$ cat config.mk
export PLATFORM = ihp-sg13g2
export DESIGN_NAME = pit_counter_rw
export DESIGN_NICKNAME = d
export VERILOG_FILES = /design/src/rtl/pit_pkg.sv /design/src/rtl/pit_rd_byte_sel.sv /design/src/rtl/pit_counter_rw.sv
export SDC_FILE = /design/constraint.sdc
export NUM_CORES = 1
export LEC_CHECK = 0
export ABC_AREA = 1
export BUFFER_PORTS_ARGS = -buffer_cell sg13g2_buf_1
export CAP_MARGIN = 10
export CORE_ASPECT_RATIO = 1.25
export CORE_MARGIN = 20
export CORE_UTILIZATION = 61
export DETAILED_ROUTE_END_ITERATION = 7
export GPL_TIMING_DRIVEN = 0
export PLACE_DENSITY = 0.91
export SLEW_MARGIN = 20
export SYNTH_ARGS = -nofsm -noshare
export SYNTH_HDL_FRONTEND = slang
export SYNTH_HIERARCHICAL = 1
export SYNTH_SLANG_ARGS = --single-unit
export TNS_END_PERCENT = 30
$ cat constraint.sdc
create_clock -name clk -period 1.65 [get_ports clk]
set_input_delay 0 -clock clk [delete_from_list [all_inputs] [get_ports clk]]
set_output_delay 0 -clock clk [all_outputs]
set_load 0.02 [all_outputs]
$ cat src/rtl/pit_pkg.sv
// rtl/pit_pkg.sv - shared encodings and field positions for the 8254 counter host-access stage
package pit_pkg;

    typedef enum logic [1:0] {
        RW_LATCH   = 2'b00,
        RW_LSB     = 2'b01,
        RW_MSB     = 2'b10,
        RW_LSB_MSB = 2'b11
    } rw_e;

    localparam logic [1:0] ADDR_CW = 2'b11;

    // Control word fields
    localparam int CW_SC_HI  = 7;
    localparam int CW_SC_LO  = 6;
    localparam int CW_RW_HI  = 5;
    localparam int CW_RW_LO  = 4;
    localparam int CW_M_HI   = 3;
    localparam int CW_M_LO   = 1;
    localparam int CW_BCD    = 0;

    // Status byte fields; the low six bits mirror the control word
    localparam int STATUS_OUT  = 7;
    localparam int STATUS_NULL = 6;

    // Read-back command fields
    localparam logic [1:0] RB_CMD       = 2'b11;
    localparam int         RB_NO_COUNT  = 5;
    localparam int         RB_NO_STATUS = 4;
    localparam int         RB_SEL_BASE  = 1;
    localparam int         RB_RSVD      = 0;

    function automatic logic [7:0] pick_byte(input logic [15:0] word, input logic msb);
        return msb ? word[15:8] : word[7:0];
    endfunction

endpackage

$ cat src/rtl/pit_rd_byte_sel.sv
// rtl/pit_rd_byte_sel.sv - read source priority (status > output latch > live) and LSB/MSB select
module pit_rd_byte_sel
    import pit_pkg::*;
(
    input  rw_e         rw,
    input  logic        rptr,
    input  logic        st_valid,
    input  logic [7:0]  st,
    input  logic        ol_valid,
    input  logic [15:0] ol,
    input  logic [15:0] live,
    output logic [7:0]  rd_byte
);

    logic [15:0] src;
    logic        msb;

    always_comb begin
        src = ol_valid ? ol : live;
        // Unprogrammed (RW=00) counters fall back to showing the LSB
        msb = (rw == RW_MSB) || ((rw == RW_LSB_MSB) && rptr);
        rd_byte = st_valid ? st : pick_byte(src, msb);
    end

endmodule

$ cat src/rtl/pit_counter_rw.sv
// rtl/pit_counter_rw.sv - 8254 per-counter host access: CW/CR writes, latches, byte-sequenced reads; PIT_READBACK_EN adds read-back
module pit_counter_rw
    import pit_pkg::*;
#(
    parameter logic [1:0] COUNTER_ID = 2'b00
) (
    input  logic        clk,
    input  logic        reset,
    input  logic        CS,
    input  logic        RD,
    input  logic        WR,
    input  logic [1:0]  A,
    input  logic [7:0]  d_in,
    output logic [7:0]  d_out,
    output logic        d_oe,
    input  logic [15:0] current_count,
    input  logic        OUT,
    input  logic        load_new_count,
    output logic [7:0]  control_word,
    output logic [15:0] initial_count,
    output logic        cr_written,
    output logic        null_count,
    output logic [7:0]  statusByte
);

    logic        wr_q, w_cs_q;
    logic [1:0]  w_a_q;
    logic [7:0]  w_d_q;
    logic        rd_q, r_cs_q;
    logic [1:0]  r_a_q;

    logic        wptr, rptr;
    logic        ol_valid;
    logic [15:0] ol;
    logic        st_valid;
    logic [7:0]  st;

    rw_e         rw;
    logic        write_commit, read_commit;
    logic        cw_hit, cw_load, cnt_latch_cmd, data_wr, data_complete;
    logic        rb_cnt;
    logic [7:0]  rd_byte;

    assign rw = rw_e'(control_word[CW_RW_HI:CW_RW_LO]);

    // Bus cycles commit on the rising edge of the strobe, using what was captured while it was low
    assign write_commit = !wr_q && WR && !w_cs_q;
    assign read_commit  = !rd_q && RD && !r_cs_q && (r_a_q == COUNTER_ID);

    assign cw_hit        = write_commit && (w_a_q == ADDR_CW) && (w_d_q[CW_SC_HI:CW_SC_LO] == COUNTER_ID);
    assign cw_load       = cw_hit && (w_d_q[CW_RW_HI:CW_RW_LO] != RW_LATCH);
    assign cnt_latch_cmd = cw_hit && (w_d_q[CW_RW_HI:CW_RW_LO] == RW_LATCH);
    assign data_wr       = write_commit && (w_a_q == COUNTER_ID);
    assign data_complete = data_wr && ((rw == RW_LSB) || (rw == RW_MSB) || ((rw == RW_LSB_MSB) && wptr));

    assign statusByte = {OUT, null_count, control_word[CW_RW_HI:CW_RW_LO],
                         control_word[CW_M_HI:CW_M_LO], control_word[CW_BCD]};

`ifdef PIT_READBACK_EN
    localparam int RB_SEL_BIT = RB_SEL_BASE + int'(COUNTER_ID);

    logic rb_hit;

    assign rb_hit = write_commit && (w_a_q == ADDR_CW) && (w_d_q[CW_SC_HI:CW_SC_LO] == RB_CMD)
                    && w_d_q[RB_SEL_BIT] && !w_d_q[RB_RSVD];
    assign rb_cnt = rb_hit && !w_d_q[RB_NO_COUNT];

    always_ff @(posedge clk) begin
        if (reset) begin
            st_valid <= 1'b0;
            st       <= 8'h00;
        end else if (cw_load) begin
            st_valid <= 1'b0;
        end else if (read_commit && st_valid) begin
            st_valid <= 1'b0;
        end else if (rb_hit && !w_d_q[RB_NO_STATUS] && !st_valid) begin
            st_valid <= 1'b1;
            st       <= statusByte;
        end
    end
`else
    assign rb_cnt   = 1'b0;
    assign st_valid = 1'b0;
    assign st       = 8'h00;
`endif

    always_ff @(posedge clk) begin
        if (reset) begin
            wr_q          <= 1'b1;
            w_cs_q        <= 1'b1;
            w_a_q         <= 2'b00;
            w_d_q         <= 8'h00;
            rd_q          <= 1'b1;
            r_cs_q        <= 1'b1;
            r_a_q         <= 2'b00;
            control_word  <= 8'h00;
            initial_count <= 16'h0000;
            cr_written    <= 1'b0;
            null_count    <= 1'b1;
            wptr          <= 1'b0;
            rptr          <= 1'b0;
            ol_valid      <= 1'b0;
            ol            <= 16'h0000;
        end else begin
            wr_q <= WR;
            if (!WR) begin
                w_cs_q <= CS;
                w_a_q  <= A;
                w_d_q  <= d_in;
            end
            rd_q <= RD;
            if (!RD) begin
                r_cs_q <= CS;
                r_a_q  <= A;
            end

            cr_written <= data_complete;

            // A completed write wins over a simultaneous CR->CE transfer
            if (cw_load || data_complete)
                null_count <= 1'b1;
            else if (load_new_count)
                null_count <= 1'b0;

            if (cw_load) begin
                control_word <= w_d_q;
                wptr         <= 1'b0;
                rptr         <= 1'b0;
                ol_valid     <= 1'b0;
            end else begin
                if (data_wr) begin
                    case (rw)
                        RW_LSB: initial_count <= {8'h00, w_d_q};
                        RW_MSB: initial_count <= {w_d_q, 8'h00};
                        RW_LSB_MSB: begin
                            if (wptr)
                                initial_count[15:8] <= w_d_q;
                            else
                                initial_count[7:0] <= w_d_q;
                            wptr <= !wptr;
                        end
                        default: ;
                    endcase
                end

                if (read_commit && !st_valid) begin
                    if (rw == RW_LSB_MSB) begin
                        rptr <= !rptr;
                        if (rptr)
                            ol_valid <= 1'b0;
                    end else if (rw != RW_LATCH) begin
                        ol_valid <= 1'b0;
                    end
                end

                if ((cnt_latch_cmd || rb_cnt) && !ol_valid) begin
                    ol       <= current_count;
                    ol_valid <= 1'b1;
                end
            end
        end
    end

    pit_rd_byte_sel u_rd_byte_sel (
        .rw       (rw),
        .rptr     (rptr),
        .st_valid (st_valid),
        .st       (st),
        .ol_valid (ol_valid),
        .ol       (ol),
        .live     (current_count),
        .rd_byte  (rd_byte)
    );

    assign d_oe  = !reset && !CS && !RD && WR && (A == COUNTER_ID);
    assign d_out = d_oe ? rd_byte : 8'h00;

endmodule

==> results of run 1 <==
## flip-flops by register name, summed over array words and instances, names as in the netlist
signal         cells
wr_q               1
ol_valid           1
control_word       8
wptr               1
initial_count     16
rptr               1
cr_written         1
ol                16
null_count         1
w_a_q              2
r_a_q              2
w_cs_q             1
w_d_q              8
rd_q               1
r_cs_q             1
## logic make-up (layout without fill, tap and decap cells)
logic type | count (synthesis) | count (layout) | share of synthesized area
and+or+nand+nor | 308 | 308 | 0.396
buffers and inverters | 96 | 250 | 0.0998
DFF | 61 | 61 | 0.460
AOI/OAI and AO/OA | 26 | 26 | 0.0366
other | 2 | 70 | 0.00224
xor gates and xnor gates | 2 | 2 | 0.00447
## metrics by stage
step	worst slack (ps)	util	total power [uW]
5_1_grt	13.8	0.864	3530
2_1_floorplan	601	-	2170
6_report	136	0.864	3420
4_1_cts	5.58	0.860	3430
3_3_place_gp	476	0.748	2210
3_5_place_dp	261	0.764	2230
## synth_stat cells (all sizes together)
cell / instances / area, um2
and3: 2 / 25.4
and2: 3 / 27.2
nor2b: 30 / 272
inv: 64 / 356
nor2: 52 / 385
tielo: 1 / 7.26
a22oi: 1 / 10.8
nand3: 75 / 680
xnor2: 2 / 29.0
nand2b: 31 / 292
dfrbpq: 61 / 2990
nand2: 111 / 853
nand4: 1 / 10.9
a21oi: 13 / 118
tiehi: 1 / 7.26
nor3: 3 / 27.2
o21ai: 12 / 109
buf: 32 / 292
## how the worst max path moves through the flow
stage	startpoint	to	slack, ps	cells after the start
after floorplan	control_word[4]	initial_count[10]	600	6
after global placement	w_d_q[5]	ol[9]	480	7
after detailed placement	w_d_q[4]	ol[12]	260	8
after CTS	control_word[5]	d_out[2]	6	11
after global routing	control_word[5]	d_out[3]	10	11
final	rptr	d_out[2]	140	12
## layout make-up
| cell class | count | area, um2 |
|---|---|---|
| multi-input cells | 336 | 2840 |
| clock inverters | 3 | 16.3 |
| flip-flops and latches | 61 | 2990 |
| repair buffers | 134 | 1280 |
| inverters | 64 | 357 |
| plain buffers | 32 | 292 |
| clock buffers | 17 | 392 |
| tie cells | 70 | 508 |
| fillers | 383 | 1370 |
## routing by layer
layer / routed length [um] / up-vias
Metal3: 5630 / 187
Metal1: - / 1949
Metal5: 27 / -
Metal2: 8160 / 1673
Metal4: 1130 / 4
## worst max-delay path: stages, from the launching register on
cell and delay, ps:
sg13g2_dfrbpq_1 230, sg13g2_inv_4 40, sg13g2_nand2_2 70, sg13g2_nand2_2 100, sg13g2_buf_8 100, sg13g2_buf_2 130, sg13g2_nand2_2 40, sg13g2_nand3_1 70
sg13g2_nand2_1 70, sg13g2_nand2_1 50, sg13g2_nand2_1 40, sg13g2_nor2b_1 100, sg13g2_buf_1 140
## cell usage in the layout (no fill, tap or decap), drive strengths merged
| cell type | n |
|---|---|
| a21oi | 13 |
| a22oi | 1 |
| and2 | 3 |
| and3 | 2 |
| buf | 149 |
| dfrbpq | 61 |
| dlygate4sd3 | 34 |
| inv | 67 |
| nand2 | 111 |
| nand2b | 31 |
| nand3 | 75 |
| nand4 | 1 |
| nor2 | 52 |
| nor2b | 30 |
| nor3 | 3 |
| o21ai | 12 |
| tiehi | 61 |
| tielo | 9 |
| xnor2 | 2 |
## power breakdown
part / internal, uW / switching, uW
Sequential: 2020 / 15.0
Combinational: 109 / 127
Clock: 734 / 412
## timing repair
| action | 4_1_cts | 5_1_grt |
|---|---|---|
| setup endpoints to repair | 6 | 8 |
| hold endpoints to repair | 33 | 0 |
| pin swaps | 0 | 2 |
| hold buffers | 34 | 0 |
| resized for setup | 1 | 4 |
| setup buffers | 0 | 4 |
| gates cloned | 0 | 0 |
==> summary.md, run 1 <==
### Global route
- 0.291 — Metal2 global-route usage
- 23,100 um — first-pass GRT wire length
- Metal2 — layer with the highest usage after global routing
- 17 — largest net degree at the start of global routing
- 0 — Overflow after GRT
- 3,556 — via count of the first global-routing pass
- 0 — number of antenna violations at the first check in global routing
- 0.00393 — global routing usage on Metal4
- 0.101 — overall global routing resource usage
- 0.131 — global-route track usage on Metal3

### Worst setup path
- flip-flop to output port — Worst Path Class, Setup
- flip-flop — crit path launch type
- 8 — worst reg2reg path depth
- 230 ps — Worst R2R Setup Slack
- 1650 ps — worst path required time
- 1510 ps — crit path DAT
- output port — critical path endpoint category
- 8 — highest net fanout along the worst path
- ol[13] — Reg2Reg Capture Point
- w_d_q[5] — launch point of the worst reg-to-reg path

### Hold path
- statusByte[7] — terminating pin of the worst hold path
- input port to output port — Min-Delay Path Class
- 2 — Hold Path Stages
- OUT — HP Start

### Timing
- 0.918 — final worst-path cycle share
- 0 — number of max-slew violations in the final report
- 7.11 ps — worst clock skew
- 210 ps — Worst Max-Slew Pin Slew
- 0.916 — Slew headroom
- 1 — max-fanout violation count
- 0 ps — setup TNS
- 0 — final setup violation count
- no — unrepaired setup endpoints after global routing
- 153 ps — Final Hold Slack
- 660 MHz — maximum operating frequency
- 0 — final count of hold timing violations
- 1510 ps — min Tclk post-route

### Place
- 11,100 um — total half-perimeter wirelength after legalization and detailed placement
- 73 — number of port buffers
- 0.00768 mm2 — total cell area at the placement stage
- 0.519 — RD Place Congestion
- 659 — cell count after placement

### Drt
- 5 — first-pass iteration count of the detailed router
- 20.8 um — final routed wire length divided by cell count
- 5.32 — Vias per Instance
- 3,813 — total number of vias
- 0 — remaining antenna violation count after routing
- 239 — DRT iter0 DRCs
- 14,900 um — WL final
- 0 — DRC violation count after routing

### Cells and area
- 33.8% — area overhead of the layout relative to synthesis
- 717 — non-filler cells, final
- 749 — Layout Nets
- 0.00868 mm2 — post-route standard cell area excluding fillers
- 0 — number of diodes added for antenna fixing
- 0.0725 — share of post-route cells with drive strength above 1

### Synth
- 495 — instance count of the mapped netlist
- 26 — number of distinct library cells after synthesis
- 0.00649 mm2 — Post-Syn Area
- 4 — Warnings, synthesis
- 0.460 — Seq/Total Area, Yosys
- 13.1 um2 — Mapped Avg Cell Area
- 61 — post-synthesis sequential element count

### CTS
- done — CTS tree
- 17 — CTS buffer count
- 2 — CTS Buffer Depth
- 4 — CTS H-tree depth
- sg13g2_buf_4 — CTS root buffer
- 30 ps — Worst-path clk slew
- 330 ps — clock latency reported for the late side of the worst-skew pair
- 61 — total clock sinks

### Floorplan
- 0.0205 mm2 — die area
- 0.0101 mm2 — Core Box Area
- 29 — number of standard-cell rows in the floorplan
- 0.646 — initial cell density of the core
- 132 um — die width
- 0 — Tapcell Cnt
- 155 um — DIE HEIGHT
- 76 — number of I/O pins

### Status
- finished with violations — status
- fanout limit — failing checks

### Pwr
- 394 mW/mm2 — Power Dens Cells
- 0.145 uW — static leakage
- 5.63 mV — Worst IR Drop VDD

### Flow run
- 0 — Max-Cap Viols

Note: power is estimated with default switching activity, not from simulation.
==> run 2: changes to the inputs <==
--- a/config.mk
+++ b/config.mk
@@ -8,8 +8,7 @@
 export ABC_AREA = 1
 export BUFFER_PORTS_ARGS = -buffer_cell sg13g2_buf_1
 export CAP_MARGIN = 10
-export CORE_ASPECT_RATIO = 1.25
-export CORE_MARGIN = 20
+export CORE_ASPECT_RATIO = 1.2
 export CORE_UTILIZATION = 61
 export DETAILED_ROUTE_END_ITERATION = 7
 export GPL_TIMING_DRIVEN = 0
==> summary.md, run 2 (same netlist as run 1, synthesis figures left out) <==
### Drt
- 3,741 — total number of vias
- 20.1 um — final routed wire length divided by cell count
- 0 — remaining antenna violation count after routing
- 14,400 um — WL final
- 5 — first-pass iteration count of the detailed router
- 287 — DRT iter0 DRCs
- 0 — DRC violation count after routing
- 5.22 — Vias per Instance

### Timing
- no — unrepaired setup endpoints after global routing
- 0.930 — final worst-path cycle share
- 0 — number of max-slew violations in the final report
- 0 — final count of hold timing violations
- 0.924 — Slew headroom
- 0 — final setup violation count
- 652 MHz — maximum operating frequency
- 1 — max-fanout violation count
- 0 ps — setup TNS
- 3.47 ps — worst clock skew
- 1530 ps — min Tclk post-route
- 190 ps — Worst Max-Slew Pin Slew
- 116 ps — Worst Slack Setup Final

### Global route
- 17 — largest net degree at the start of global routing
- 0 — number of antenna violations at the first check in global routing
- 0 — Overflow after GRT
- 22,900 um — first-pass GRT wire length
- 0.106 — overall global routing resource usage
- 3,618 — via count of the first global-routing pass

### Cells and area
- 0.0753 — share of post-route cells with drive strength above 1
- 0.845 — fraction of the core area covered by cells at the end of the flow
- 0 — number of diodes added for antenna fixing
- initial_count (16), ol (16) — Largest regs
- 749 — Layout Nets
- sg13g2_buf_1 — most common cell after layout, fill and taps aside
- 33.5% — area overhead of the layout relative to synthesis
- sg13g2_buf_1 (119), sg13g2_nand2_1 (98), sg13g2_nand3_1 (75), sg13g2_inv_1 (64), sg13g2_tiehi (61) — most frequent cells in the layout

### Worst setup path
- 8 — worst reg2reg path depth
- 260 ps — Worst R2R Setup Slack
- sg13g2_dfrbpq_2 — slowest stage cell, crit path
- flip-flop to output port — Worst Path Class, Setup
- output port — critical path endpoint category
- 230 ps — maximum single-stage delay on the critical path
- 1650 ps — worst path required time
- flip-flop — crit path launch type
- w_d_q[5] — launch point of the worst reg-to-reg path
- 1530 ps — crit path DAT
- 8 — highest net fanout along the worst path
- sg13g2_nand2_1 — most used cell, CP
- buf_4, nand2_2, buf_8, buf_2, nand2_2, nand3_1, nand2_1, nand2_1, nand2_1, nor2b_1, buf_2 — cell chain of the critical path
- ol[7] — Reg2Reg Capture Point

### Place
- 288 ps — worst setup slack after placement
- 0.512 — RD Place Congestion
- 10,600 um — total half-perimeter wirelength after legalization and detailed placement
- 73 — number of port buffers

### Floorplan
- 148 um — DIE HEIGHT
- 0 — Tapcell Cnt
- 76 — number of I/O pins
- 29 — number of standard-cell rows in the floorplan
- 129 um — die width
- 0.633 — initial cell density of the core
- 0.0191 mm2 — die area
- 0.0103 mm2 — Core Box Area

### Hold path
- OUT — HP Start
- statusByte[7] — terminating pin of the worst hold path
- input port to output port — Min-Delay Path Class
- 2 — Hold Path Stages

### Status
- finished with violations — status
- fanout limit — failing checks

### Pwr
- 394 mW/mm2 — Power Dens Cells
- 5.11 mV — Worst IR Drop VDD
- 0.161 uW — static leakage

### CTS
- 30 ps — Worst-path clk slew
- 4 — CTS H-tree depth
- 61 — total clock sinks
- 17 — CTS buffer count
- 2 — CTS Buffer Depth
- sg13g2_buf_4 — CTS root buffer
- 330 ps — clock latency reported for the late side of the worst-skew pair
- done — CTS tree

### Flow run
- 0 — Max-Cap Viols

run 2: cell count changes in the layout (fill, tap and decap cells not counted), sizes merged:
| cell | before | now |
|---|---|---|
| dlygate4sd3 | 34 | 32 |
| buf | 149 | 151 |
run 2: where the power goes:
group | switching, uW | internal [uW] | total [uW]
sequential | 14.6 | 2020 | 2030
combinational | 123 | 106 | 229
clock | 419 | 734 | 1150
total | 557 | 2860 | 3420
run 2: what timing repair did:
action,CTS,global route
endpoints found under the hold margin,33,0
endpoints found under the setup margin,6,8
resized for setup,1,6
hold buffers,32,0
setup buffers,0,6
pin swaps,0,2
run 2: final cells by class:
| type | instances | area (um2) |
|---|---|---|
| repair buffers | 134 | 1270 |
| flip-flops and latches | 61 | 2990 |
| inverters | 64 | 357 |
| multi-input cells | 336 | 2840 |
| tie cells | 70 | 508 |
| clock buffers | 17 | 392 |
| clock inverters | 3 | 16.3 |
| fillers | 390 | 1590 |
| plain buffers | 32 | 292 |
run 2: stage by stage:
stage | total power [uW] | area, um2 | cells | hold slack (ps)
2_1_floorplan | 2170 | 6980 | 563 | 52.7
3_3_place_gp | 2210 | 7510 | 636 | 158
3_5_place_dp | 2220 | 7670 | 658 | 157
4_1_cts | 3420 | 8610 | 710 | 157
5_1_grt | 3520 | 8670 | 717 | 162
6_report | 3420 | 8670 | 717 | 153
run 2: worst max-delay path by stage:
stage	start	endpoint	slack (ps)	cells past startpoint
after global placement	control_word[4]	initial_count[14]	480	7
after floorplan	control_word[4]	initial_count[10]	600	6
final	control_word[5]	d_out[6]	120	11
after global routing	rptr	d_out[6]	20	12
after detailed placement	control_word[4]	initial_count[10]	290	9
after CTS	control_word[5]	d_out[1]	20	11
run 2: critical path: cells and delay by family, from the launching register on:
kind                   cells  cell delay [ps]
buffers and inverters      4              510
and+or+nand+nor            7              470
DFF                        1              230
run 2: metal layers:
layer	vias to the layer above	track usage	wire (um)
Metal4	0	0.00290	844
Metal2	1665	0.292	8150
Metal3	137	0.146	5430
Metal1	1939	-	-
Metal5	-	0	0
==> run 3: changes to the inputs <==
--- a/config.mk
+++ b/config.mk
@@ -5,14 +5,13 @@
 export SDC_FILE = /design/constraint.sdc
 export NUM_CORES = 1
 export LEC_CHECK = 0
-export ABC_AREA = 1
 export BUFFER_PORTS_ARGS = -buffer_cell sg13g2_buf_1
 export CAP_MARGIN = 10
 export CORE_ASPECT_RATIO = 1.2
-export CORE_UTILIZATION = 61
+export CORE_UTILIZATION = 59
 export DETAILED_ROUTE_END_ITERATION = 7
 export GPL_TIMING_DRIVEN = 0
-export PLACE_DENSITY = 0.91
+export PLACE_DENSITY = 0.9
 export SLEW_MARGIN = 20
 export SYNTH_ARGS = -nofsm -noshare
 export SYNTH_HDL_FRONTEND = slang
==> summary.md, run 3 <==
### Pwr
- 0.162 uW — static leakage
- 13.8 mV — Worst IR Drop VDD
- 431 mW/mm2 — Power Dens Cells

### Global route
- 0 — Overflow after GRT
- 17 — largest net degree at the start of global routing
- 20,800 um — first-pass GRT wire length
- 2,979 — via count of the first global-routing pass
- 0 — number of antenna violations at the first check in global routing
- 0.107 — overall global routing resource usage

### Synth
- 0.00578 mm2 — Post-Syn Area
- sg13g2_dfrbpq_1 (61), sg13g2_a21oi_1 (45), sg13g2_o21ai_1 (35) — synth cell count leaders
- sg13g2_dfrbpq_1 — most used flip-flop cell after synthesis
- 323 — instance count of the mapped netlist
- 4 — Warnings, synthesis
- 17.9 um2 — Mapped Avg Cell Area
- 61 — post-synthesis sequential element count
- 0.517 — Seq/Total Area, Yosys
- sg13g2_dfrbpq_1 — biggest area consumer among synthesized cells
- sg13g2_dfrbpq_1 (52%), sg13g2_a21oi_1 (7.1%), sg13g2_o21ai_1 (5.5%) — Synth area leaders
- 0.517 — share of the synthesized area in the top cell type
- 30 — number of distinct library cells after synthesis
- sg13g2_dfrbpq_1 — most common cell in the netlist

### Floorplan
- 76 — number of I/O pins
- 0.00950 mm2 — Core Box Area
- 143 um — DIE HEIGHT
- 0.0180 mm2 — die area
- 125 um — die width
- 0.608 — initial cell density of the core
- 28 — number of standard-cell rows in the floorplan
- 0 — Tapcell Cnt

### CTS
- 61 — total clock sinks
- 17 — CTS buffer count
- 4 — CTS H-tree depth
- 32 — hold-fix buffers at CTS
- done — CTS tree
- 330 ps — clock latency reported for the late side of the worst-skew pair
- sg13g2_buf_4 — CTS root buffer
- 2 — CTS Buffer Depth
- 0 — post-CTS setup buffers
- 30 ps — Worst-path clk slew
- 0 — number of gates resized after CTS

### Hold path
- input port to output port — Min-Delay Path Class
- statusByte[7] — terminating pin of the worst hold path
- 2 — Hold Path Stages
- OUT — HP Start

### Cells and area
- 36.2% — area overhead of the layout relative to synthesis
- initial_count (16), ol (16) — Largest regs
- 0 — number of diodes added for antenna fixing
- sg13g2_buf_1 — most common cell after layout, fill and taps aside
- 535 — non-filler cells, final
- 0.0561 — share of post-route cells with drive strength above 1
- 567 — Layout Nets
- sg13g2_buf_1 (115), sg13g2_dfrbpq_1 (61), sg13g2_tiehi (61), sg13g2_a21oi_1 (45), sg13g2_o21ai_1 (35) — most frequent cells in the layout

### Timing
- 0 — number of max-slew violations in the final report
- 1 — max-fanout violation count
- 0 ps — setup TNS
- 477 ps — Worst Max-Slew Pin Slew
- 650 MHz — maximum operating frequency
- 0.810 — Slew headroom
- 1540 ps — min Tclk post-route
- 0 — final setup violation count
- 0 — final count of hold timing violations
- no — unrepaired setup endpoints after global routing
- 159 ps — Final Hold Slack
- 4.79 ps — worst clock skew
- 0.932 — final worst-path cycle share

### Status
- finished with violations — status
- fanout limit — failing checks

### Drt
- 24.9 um — final routed wire length divided by cell count
- 281 — DRT iter0 DRCs
- 0 — DRC violation count after routing
- 3,150 — total number of vias
- 0 — remaining antenna violation count after routing
- 4 — first-pass iteration count of the detailed router
- 13,300 um — WL final
- 5.89 — Vias per Instance

### Place
- 0.501 — RD Place Congestion
- 74 — number of port buffers
- 9380 um — total half-perimeter wirelength after legalization and detailed placement
- 483 — cell count after placement

### Flow run
- 0 — Max-Cap Viols

### Worst setup path
- 1840 ps — worst path required time
- 6 — worst reg2reg path depth
- 8 — highest net fanout along the worst path
- w_cs_q — launch point of the worst reg-to-reg path
- ol[2] — Reg2Reg Capture Point
- 110 ps — Worst R2R Setup Slack
- flip-flop to flip-flop — Worst Path Class, Setup
- flip-flop — crit path launch type
- 1730 ps — crit path DAT
- flip-flop — critical path endpoint category

==> run 3: cells by family (layout without fill, tap and decap cells) <==
logic type / Yosys count / in the layout / synth area share
compound gates: 82 / 82 / 0.130
xor+xnor: 2 / 2 / 0.00502
buf+inv: 36 / 180 / 0.0559
flops: 61 / 61 / 0.517
mux: 24 / 24 / 0.103
other cells: 2 / 70 / 0.00251
simple gates: 116 / 116 / 0.186
==> run 3: cell type report <==
type / count / area [um2]
clock buffer: 17 / 392
clock inverter: 3 / 16.3
inverter: 5 / 29.0
buffer: 31 / 294
multi-input combinational: 224 / 2450
fill: 341 / 1630
timing repair buffer: 124 / 1190
sequential: 61 / 2990
tie: 70 / 508
==> run 3: worst max-delay path by stage <==
stage	start	to	slack, ps	cells past startpoint
final	w_cs_q	ol[2]	110	6
after floorplan	control_word[4]	initial_count[0]	570	6
after global routing	w_d_q[5]	ol[8]	60	6
after detailed placement	w_cs_q	ol[6]	230	6
after global placement	w_d_q[5]	ol[15]	370	5
after CTS	w_cs_q	ol[7]	210	6
==> run 3: power breakdown <==
group / internal [uW] / total (uW) / switching, uW
Sequential: 2020 / 2030 / 15.3
Clock: 734 / 1140 / 411
Combinational: 105 / 215 / 110
==> run 3: layer usage <==
metal | routed length (um) | global-route usage | up-vias
Metal5 | 18 | 0 | -
Metal4 | 797 | 0.000549 | 3
Metal3 | 5110 | 0.137 | 151
Metal2 | 7380 | 0.319 | 1450
Metal1 | - | - | 1546
==> run 3: per-stage QoR <==
stage | power, uW | setup WS [ps] | instance area (um2) | util
detailed placement | 2210 | 230 | 6940 | 0.731
global placement | 2190 | 373 | 6810 | 0.717
global route | 3480 | 58.7 | 7870 | 0.828
floorplan | 2150 | 567 | 6270 | -
CTS | 3390 | 207 | 7870 | 0.828
finish | 3390 | 113 | 7870 | 0.828
==> run 3: worst max-delay path, cell delays in order (launching register included) <==
cell and delay, ps:
sg13g2_dfrbpq_1 180, sg13g2_nand2b_2 140, sg13g2_nor4_2 440, sg13g2_buf_8 180, sg13g2_buf_1 180, sg13g2_nand3_1 170, sg13g2_a21oi_1 100
